`config.mk`:
```
export PLATFORM = ihp-sg13g2
export DESIGN_NAME = uart_tx_arbiter
export DESIGN_NICKNAME = d
export VERILOG_FILES = /design/src/rtl/uart_tx_arbiter.sv
export SDC_FILE = /design/constraint.sdc
export NUM_CORES = 1
export LEC_CHECK = 0
export BUFFER_PORTS_ARGS = -buffer_cell sg13g2_buf_2
export CORE_AREA = 20 20 83 86
export CTS_CLUSTER_DIAMETER = 40
export DETAILED_ROUTE_END_ITERATION = 10
export DIE_AREA = 0 0 103 106
export SYNTH_ARGS = -nofsm -noshare
export SYNTH_HDL_FRONTEND = slang
export SYNTH_SLANG_ARGS = --single-unit
```
`constraint.sdc`:
```
create_clock -name clk -period 0.9 [get_ports clk]
set_input_delay 0.27 -clock clk [delete_from_list [all_inputs] [get_ports clk]]
set_output_delay 0.27 -clock clk [all_outputs]
set_load 0.01 [all_outputs]
```
`src/rtl/uart_tx_arbiter.sv`:
```
// Round-robin arbiter that grants one requester's entire message to a single UART TX byte stream.
// Optional feature: define ARB_TIMEOUT_EN to force release of an owner stalled for TIMEOUT cycles.
module uart_tx_arbiter #(
  parameter int NUM_REQ = 3,
  parameter int TIMEOUT = 1024
) (
  input  logic                   clk,
  input  logic                   rst,
  input  logic [NUM_REQ-1:0]     req_valid,
  input  logic [8*NUM_REQ-1:0]   req_data,
  input  logic [NUM_REQ-1:0]     req_last,
  output logic [NUM_REQ-1:0]     req_ready,
  output logic [7:0]             tx_data,
  output logic                   tx_valid,
  input  logic                   tx_ready,
  output logic [NUM_REQ-1:0]     grant,
  output logic                   busy,
  output logic                   timeout_err
);

  localparam int OW = (NUM_REQ > 1) ? $clog2(NUM_REQ) : 1;

  typedef enum logic {S_IDLE, S_BUSY} state_t;

  state_t             r_state;
  logic [OW-1:0]      r_owner;
  logic [OW-1:0]      r_last_owner;
  logic [NUM_REQ-1:0] r_grant;
  logic [OW-1:0]      w_pick;
  logic               w_found;
  logic               w_xfer;
  logic               w_release_last;
  logic               w_expire;
  int                 w_idx;

  // The owner's byte stream is passed straight through; only ownership is registered.
  assign busy           = (r_state == S_BUSY);
  assign grant          = r_grant;
  assign tx_valid       = busy & req_valid[r_owner];
  assign tx_data        = busy ? req_data[{r_owner, 3'b000} +: 8] : 8'h00;
  assign req_ready      = busy ? (NUM_REQ'(tx_ready) << r_owner) : '0;
  assign w_xfer         = tx_valid & tx_ready;
  assign w_release_last = w_xfer & req_last[r_owner];

  // Search starts just after the previous owner so every requester gets its turn.
  always_comb begin
    // NOTE: every variable gets a default before the loop so no latch is inferred.
    w_found = 1'b0;
    w_pick  = '0;
    w_idx   = 0;
    for (int k = 1; k <= NUM_REQ; k++) begin
      w_idx = (int'(r_last_owner) + k) % NUM_REQ;
      if (!w_found && req_valid[w_idx]) begin
        w_found = 1'b1;
        w_pick  = OW'(w_idx);
      end
    end
  end

  always_ff @(posedge clk or negedge rst) begin
    // NOTE: state registers use non-blocking assignments so all updates see pre-edge values.
    if (!rst) begin
      r_state      <= S_IDLE;
      r_owner      <= '0;
      r_last_owner <= OW'(NUM_REQ - 1);
      r_grant      <= '0;
    end else begin
      case (r_state)
        S_IDLE: begin
          if (w_found) begin
            r_state <= S_BUSY;
            r_owner <= w_pick;
            r_grant <= NUM_REQ'(1) << w_pick;
          end
        end
        S_BUSY: begin
          if (w_release_last || w_expire) begin
            r_state      <= S_IDLE;
            r_last_owner <= r_owner;
            r_grant      <= '0;
          end
        end
        default: r_state <= S_IDLE;
      endcase
    end
  end

`ifdef ARB_TIMEOUT_EN
  localparam int TW = (TIMEOUT > 1) ? $clog2(TIMEOUT) : 1;

  logic [TW-1:0] r_timer;
  logic          r_timeout_err;

  // Expiry fires on the TIMEOUT-th consecutive owned cycle without a transfer.
  assign w_expire    = busy & ~w_xfer & (r_timer == TW'(TIMEOUT - 1));
  assign timeout_err = r_timeout_err;

  always_ff @(posedge clk or negedge rst) begin
    if (!rst) begin
      r_timer       <= '0;
      r_timeout_err <= 1'b0;
    end else begin
      r_timeout_err <= w_expire;
      if (!busy || w_xfer || w_expire) begin
        r_timer <= '0;
      end else begin
        r_timer <= r_timer + TW'(1);
      end
    end
  end
`else
  logic w_unused_timeout;

  assign w_expire         = 1'b0;
  assign timeout_err      = 1'b0;
  assign w_unused_timeout = (TIMEOUT != 0);
`endif

endmodule

```
Word level (Yosys, flattened, before mapping)
Index checks and enable logic that the tools add are counted.
{ "op_classes": {"add_sub_neg": 3, "n_div": 3, "magnitude_cmp": 4, "eq_ne": 2, "shift": 3, "n_mux": 27, "bitwise_logic": 4, "n_reduce_logical": 7} }
{ "ops": {"columns": ["op", "n"], "rows": [
  ["< comparator 32 x 4 -> 1 bit (second input constant)", 3],
  ["modulo 32 x 3 -> 32 bit (second input constant)", 3],
  ["variable part select 24 x 6 -> 8 bit", 1],
  ["2-to-1 mux 1 bit", 13],
  ["binary-select mux 1 bit (select 2 bit)", 5],
  ["2-to-1 mux 3 bit", 3],
  ["2-to-1 mux 8 bit", 1],
  ["adder 2 x 2 -> 3 bit (second input constant)", 2],
  ["2-to-1 mux 2 bit", 3],
  ["case mux 3 bit (2 select lines)", 1],
  ["AND reduction 2 bit", 3],
  ["adder 2 x 1 -> 3 bit (second input constant)", 1],
  ["AND 1 bit", 3],
  ["< comparator 2 x 3 -> 1 bit (second input constant)", 1],
  ["<< shifter 1 x 2 -> 3 bit", 1],
  ["<< shifter 1 x 2 -> 3 bit (first input constant)", 1],
  ["logical AND 1 bit", 2],
  ["logical NOT 1 bit", 2],
  ["!= test 2 x 1 -> 1 bit (second input constant)", 1],
  ["!= test 2 bit (second input constant)", 1],
  ["case mux 1 bit (2 select lines)", 1],
  ["inverter 1 bit", 1]
]} }
{ "totals": {"reg_bits": 8, "inputBits": 33, "output_inout_bits": 17, "word_cells": 57} }

Longest topological paths before layout
Gate-level depths: netlist of the first run.
{ "depth": {"ltp_word": 15, "mapped_depth": 5, "depth_no_buf": 4} }

Least setup slack after synthesis of the first run
Ideal clock, no wire load.
{ "synth_path": {"path_kind": "register -> register", "startpoint": "register r_owner[0]", "endpoint": "register r_last_owner[1]", "setup_ps": 122, "arrival_time_ps": 848, "required_time_ps": 778, "slack_ps": -71, "path_stages_with_launch": 6, "path_buffers": 1, "synth_period_minus_slack_ps": 971, "path_cell_list": "dfrbpq_1 -> buf_8 -> mux2_1 -> mux2_2 -> and4_2 -> mux2_1"} }
{ "synth_via": {"elab_chain_cells": 6, "word_cells_on_any_way": 8, "cone_classes": "mux: 4; bitwise: 3; reduce/logical: 1"} }
{ "synth_lines": {"columns": ["element", "line_no", "text"], "rows": [
  ["start, declared", "26", "logic [OW-1:0] r_owner;"],
  ["start signal, assigned", "72", "r_owner <= w_pick;"],
  ["binary-select mux 1 bit (select 2 bit)", "39", "assign tx_valid = busy & req_valid[r_owner];"],
  ["2-to-1 mux 1 bit (not written as such)", "39", null],
  ["AND 1 bit", "39", null],
  ["AND 1 bit", "42", "assign w_xfer = tx_valid & tx_ready;"],
  ["AND 1 bit (*)", "43", "assign w_release_last = w_xfer & req_last[r_owner];"],
  ["AND reduction 2 bit (no source line) (*)", null, null],
  ["end signal, assigned", "65", "r_last_owner <= OW'(NUM_REQ - 1);"],
  ["end signal, assigned", "79", "r_last_owner <= r_owner;"],
  ["end, declared", "27", "logic [OW-1:0] r_last_owner;"]
]} }
Every way passes the cells marked *; elsewhere a longest branch is shown, timed or not. The select of a mux whose other input is x is not followed.
A chain may end at the register's enable or synchronous reset.

Worst setup path in the final report of the first run
{ "layout_path": {"startpoint": "register r_owner[0]", "endpoint": "output port tx_valid"} }
{ "layout_via": {"elab_chain_cells": 3} }
{ "layout_lines": {"columns": ["element", "line_no", "text"], "rows": [
  ["binary-select mux 1 bit (select 2 bit)", "39", null],
  ["2-to-1 mux 1 bit (not written as such)", "39", null],
  ["AND 1 bit", "39", null],
  ["end, declared", "14", "output logic tx_valid,"]
]} }
Every way passes these cells. The select of a mux whose other input is x is not followed.

==> qor.txt, run 1 <==
Starting density of the core: 0.316
Clock Path Buffers: 2
Root buffer cell: buf_2
Final period util: 1.32
Leakage: 0.130 uW
Core outline area: 3770 um2
TAP cells: 0
Simple-Gate Fraction of Synth Area: 0.239
DR pass1 iterations: 4
# IOs: 50
Xor/xnor cell area share of the yosys netlist: 0
Worst Slack Setup Final: -0.286 ns
Area of the mapped netlist: 1190 um2
P per Cell Area: 1190 nW/um2
Ant. Diodes: 0
Pins over their fanout limit: 0
Setup Viol. Count Final: 18
Chip Width: 103 um
DRC Markers: 0
Die Area: 10,900 um2
Register area share after synthesis: 0.328
Placed cells: 141
Slowest CP cell: dfrbpq_2
Wire per inst: 25.4 um
Hold buffer count at CTS: 0
Largest family of logic cells by synthesized area: simple AND/OR/NAND/NOR gates
Row Count: 16
Delay-heaviest family, CP: multiplexers
Failing checks: setup timing
Slew @ Worst Pin: 0.192 ns
CTS tree: done
Htree depth: 1
Detailed Route Iter0 Violations: 53
Status: complete, but fails checks
Initial antenna violation count: 0
Mapped Cells: 79
CP cell instances: buf_1, mux2_1, mux2_2, and2_1, buf_2
Compound-Gate Fraction of Synth Area: 0.153
Worst min path class: reg2reg
Setup crit start kind: register
Syn nets: 112
Mux share of post-synthesis cell area: 0.214
Worst setup slack after placement: -0.182 ns
DRT antenna net count: 0
Final Instance Count excl. Fillers: 153
Yosys cell types: 23
CP Data Arrival Time: 0.92 ns
DRT Wirelength: 3.89 mm
Slowest stage delay, CP: 0.22 ns
Share of layout cells above drive strength 1: 0.458
Max transition margin: 0.924
Gr usage total: 0.0494
Max Cap Violations: 0
Worst Skew: 0.00191 ns
Ys Warns: 1
RSZ-0062 raised after global routing: yes
Global route total overflow: 0
CTS Buf Count: 3
Largest net degree at the start of global routing: 9
Synth-to-Final Area Change: 60.0%
CTS clk-pin slew, worst paths: 0.05 ns
First-pass GRT wire length: 5.80 mm
Detailed placement HPWL: 3.27 mm
Via/cell ratio: 5.31
Vias in the first global route: 821
Largest fanout on the critical path: 4
Via count: 813
Chip Height: 106 um
#FFs+latches synth: 8
Most common cell after layout, fill and taps aside: buf_2
Worst VDD drop: 0.00959 V
Final min period: 1.19 ns
Max-slew violation count: 0
Worst Path Buf+Inv: 2
Port-buffer cells: 48
Commonest non-fill, non-tap cells in the layout: buf_2 (57), buf_1 (18), mux2_1 (13), nor2b_1 (11), a22oi_1 (9)
Critical Path RT: 0.63 ns
Placer congestion estimate: 0.535
Setup crit end kind: output pin
Clock latency at the later pin of the worst-skew pair: 0.15 ns
Avg Cell Area, Syn: 15.1 um2
Final net count: 188
CTS Sinks: 8
FMAX: 843 MHz
Crit Path Class: reg2out
Final hold vios: 0
## area by class of cell
cell class,count,area [um2]
Fill cell,229,1860
Multi-Input combinational cell,62,749
Timing Repair Buffer,76,715
Sequential cell,8,394
Clock buffer,3,27.2
Inverter,3,18.1
Tie cell,1,7.26
## final timing paths
path / startpoint / end / slack (ns) / cells after the start
setup reg to reg: r_owner[0] / r_last_owner[0] / -0.21 / 6
hold / removal: grant[1] / grant[1] / 0.31 / 2
setup / recovery: r_owner[0] / tx_valid / -0.29 / 5
hold reg to reg: grant[1] / grant[1] / 0.31 / 2
min in group asynchronous: rst / grant[0] / 0.37 / 1
max in group asynchronous: rst / r_last_owner[0] / 0.51 / 1
## through the flow
step | area (um2) | setup TNS, ns | util | hold WS (ns) | total power, uW
after global placement | 1750 | -2.18 | 0.464 | 0.285 | 1930
after CTS | 1840 | -3.80 | 0.488 | 0.313 | 2190
after floorplan | 1200 | -0.392 | - | 0.297 | 1460
after detailed placement | 1750 | -2.72 | 0.464 | 0.300 | 1970
final | 1910 | -4.17 | 0.506 | 0.314 | 2280
after global routing | 1910 | -5.29 | 0.506 | 0.343 | 2430
## flip-flops by register name, summed over array words and instances, names as in the netlist
signal	cells
grant	3
r_last_owner	2
r_owner	2
busy	1
## power breakdown
| part | total, uW | internal [uW] | switching (uW) |
|---|---|---|---|
| clock | 139 | 65.8 | 73.2 |
| sequential | 753 | 674 | 78.5 |
| combinational | 1390 | 795 | 593 |
| total | 2280 | 1530 | 745 |
## repair_timing
item | CTS | global route
resized for setup | 7 | 6
setup endpoints to repair | 18 | 19
pin swaps | 7 | 8
setup buffers | 3 | 6
endpoints found under the hold margin | 0 | 0
## kinds of logic after synthesis
family,Yosys count
AND/OR/NAND/NOR,31
other,1
buffers and inverters,8
AO/OA/AOI/OAI,17
multiplexers,14
flip-flops,8
## layer usage
layer	global-route usage	vias to the layer above	wire length, um
Metal2	0.148	366	2490
Metal4	0	0	29
Metal5	0	-	0
Metal3	0.0632	10	1370
Metal1	-	437	-
## synth_stat cells (all sizes together)
cell,number,area [um2]
tielo,1,7.26
a221oi,1,14.5
nor2,2,18.1
inv,3,16.3
nand2,3,21.8
nand3,2,18.1
nor2b,11,99.8
mux2,14,256
buf,5,54.4
nor3,4,36.3
and4,1,16.3
nand4,1,10.9
o21ai,5,45.4
or2,2,18.1
nand2b,1,9.07
and2,4,36.3
a22oi,9,97.6
dfrbpq,8,392
a21o,2,25.4
## worst register-to-register path, stage by stage, from the launching register on
cell,delay (ns)
dfrbpq_2,0.21
buf_1,0.07
buf_2,0.08
mux2_1,0.14
mux2_1,0.10
and4_2,0.22
mux2_1,0.17
Power figures use the tool's default switching activity.
==> run 2: changes to the inputs <==
BUFFER_PORTS_ARGS = unset   (was -buffer_cell sg13g2_buf_2)
CORE_AREA = unset   (was 20 20 83 86)
CORE_MARGIN = 20   (was unset)
CORE_UTILIZATION = 30   (was unset)
DIE_AREA = unset   (was 0 0 103 106)
DONT_BUFFER_PORTS = 1   (was unset)
==> qor.txt, run 2 (synthesis gave the netlist of run 1 again) <==
Slew @ Worst Pin: 0.156 ns (was 0.192 ns)
Setup crit end kind: register (was output pin)
Sw frac: 0.326 (was 0.327)
Placed cells: 84 (was 141)
Core outline area: 3570 um2 (was 3770 um2)
Clock latency at the later pin of the worst-skew pair: 0.15 ns (about the same)
Flop pwr share: 0.368 (was 0.330)
Crit Path Class: reg2reg (was reg2out)
Slowest CP cell: and4_2 (was dfrbpq_2)
DRT antenna net count: 0 (unchanged)
CP Data Arrival Time: 1.17 ns (was 0.92 ns)
Worst Skew: 0.00104 ns (was 0.00191 ns)
Setup crit start kind: register (unchanged)
Critical R2R Launch: r_owner[0] (unchanged)
Worst r2r path cells: 6 (unchanged)
Hold buffer count at CTS: 0 (unchanged)
DRT Wirelength: 3.30 mm (was 3.89 mm)
Root buffer cell: buf_2 (unchanged)
Vias in the first global route: 618 (was 821)
Max FFs per register: 3 (unchanged)
Share of layout cells above drive strength 1: 0.375 (was 0.458)
Pins over their fanout limit: 0 (unchanged)
Fin area: 1460 um2 (was 1910 um2)
Final min period: 1.13 ns (was 1.19 ns)
Largest net degree at the start of global routing: 9 (unchanged)
Slowest stage delay, CP: 0.23 ns (was 0.22 ns)
Critical Path RT: 0.94 ns (was 0.63 ns)
Cell mode on critical path: mux2_1
RR Endpoint: r_last_owner[0] (unchanged)
Die Area: 10,600 um2 (was 10,900 um2)
Via/cell ratio: 6.88 (was 5.31)
Most common cell after layout, fill and taps aside: mux2_1 (was buf_2)
Gr usage total: 0.0418 (was 0.0494)
P per Cell Area: 1430 nW/um2 (was 1190 nW/um2)
Worst VDD drop: 0.00489 V (was 0.00959 V)
DR pass1 iterations: 4 (unchanged)
Setup Viol. Count Final: 18 (unchanged)
CTS clk-pin slew, worst paths: 0.05 ns (about the same)
Comb pwr share: 0.566 (was 0.609)
Final Instance Count excl. Fillers: 96 (was 153)
Clock Power Share: 0.066 (was 0.061)
Failing checks: setup timing (unchanged)
Sw Pwr: 684 uW (was 745 uW)
Clock Path Buffers: 2 (unchanged)
Starting density of the core: 0.335 (was 0.316)
Max-slew violation count: 0 (unchanged)
Placer congestion estimate: 0.521 (was 0.535)
Commonest non-fill, non-tap cells in the layout: mux2_1 (13), buf_2 (10), a22oi_1 (9), nor2b_2 (9), buf_1 (7) (was buf_2 (57), buf_1 (18), mux2_1 (13), nor2b_1 (11), a22oi_1 (9))
DRC Markers: 0 (unchanged)
Worst min path class: in2async (was reg2reg)
Worst hold slack: 0.211 ns (was 0.314 ns)
Final period util: 1.25 (was 1.32)
Post-placement cell area: 1220 um2 (was 1750 um2)
Initial antenna violation count: 0 (unchanged)
First-pass GRT wire length: 4.78 mm (was 5.80 mm)
Worst Slack Setup Final: -0.225 ns (was -0.286 ns)
Wire per inst: 34.3 um (was 25.4 um)
Status: complete, but fails checks (unchanged)
Leakage: 0.139 uW (was 0.130 uW)
Row Count: 15 (was 16)
CP cell instances: buf_4, buf_2, mux2_1, mux2_1, and4_2, mux2_1 (was buf_1, mux2_1, mux2_2, and2_1, buf_2)
Largest fanout on the critical path: 4 (unchanged)
Ant. Diodes: 0 (unchanged)
CTS Sinks: 8 (unchanged)
CTS Buf Count: 3 (unchanged)
CTS tree: done (unchanged)
Port-buffer cells: 0 (was 48)
Final hold vios: 0 (unchanged)
Chip Height: 103 um (was 106 um)
Synth-to-Final Area Change: 22.5% (was 60.0%)
Max transition margin: 0.938 (was 0.924)
Worst setup slack after placement: -0.129 ns (was -0.182 ns)
Global route total overflow: 0 (unchanged)
Int Pwr: 1410 uW (was 1530 uW)
# IOs: 50 (unchanged)
Detailed Route Iter0 Violations: 36 (was 53)
Max Cap Violations: 0 (unchanged)
R2r setup slk: -0.23 ns (was -0.21 ns)
FILL cells: 227 (was 229)
Chip Width: 103 um (about the same)
Detailed placement HPWL: 2.62 mm (was 3.27 mm)
TAP cells: 0 (unchanged)
RSZ-0062 raised after global routing: yes (unchanged)
Via count: 660 (was 813)
FMAX: 889 MHz (was 843 MHz)
Final net count: 131 (was 188)
Setup TNS: -3.22 ns (was -4.17 ns)
Htree depth: 1 (unchanged)
run 2: final cells by class:
type / count / area (um2) / area share
multi-input cells: 62 / 787 / 0.538
inverters: 3 / 21.8 / 0.0149
clock buffers: 3 / 27.2 / 0.0186
tie cells: 1 / 7.26 / 0.00496
flip-flops and latches: 8 / 396 / 0.270
repair buffers: 19 / 223 / 0.153
run 2: power groups by stage:
stage	combinational [uW]	clock, uW	sequential (uW)
after global placement	830	0	776
final	1190	139	771
after global routing	1290	158	785
after CTS	1080	143	781
after floorplan	719	0	744
after detailed placement	845	0	782
run 2: worst max-delay path: cells and delay by family, from the launching register on:
kind	cells	cell delay [ns]
AND/OR/NAND/NOR	1	0.23
flip-flops	1	0.21
buffers and inverters	2	0.15
multiplexers	3	0.43
run 2: metrics by stage:
stage	utilization	power (uW)
2_1_floorplan	-	1460
3_3_place_gp	0.342	1610
3_5_place_dp	0.342	1630
4_1_cts	0.393	2000
5_1_grt	0.410	2230
6_report	0.410	2100
run 2: how the worst max path moves through the flow:
stage | endpoint | depth (start not counted) | from | slack, ns
3_5_place_dp | tx_data[1] | 4 | r_owner[0] | -0.13
4_1_cts | tx_data[4] | 4 | r_owner[0] | -0.19
3_3_place_gp | r_last_owner[1] | 5 | r_owner[0] | -0.09
2_1_floorplan | r_last_owner[1] | 5 | r_owner[0] | -0.07
6_report | r_last_owner[0] | 6 | r_owner[0] | -0.23
5_1_grt | r_last_owner[0] | 6 | r_owner[0] | -0.27
run 2: per-layer routing:
layer / wire (um) / vias to the layer above / GRT usage
Metal4: 154 / 0 / 0
Metal1: - / 325 / -
Metal3: 1020 / 26 / 0.0464
Metal2: 2120 / 309 / 0.133
Metal5: 0 / - / 0
run 2: timing repair:
item,CTS,global route
gates resized for setup,24,9
pin swaps,8,13
setup endpoints to repair,18,20
cloned,0,0
endpoints found under the hold margin,0,0
setup buffers,6,4
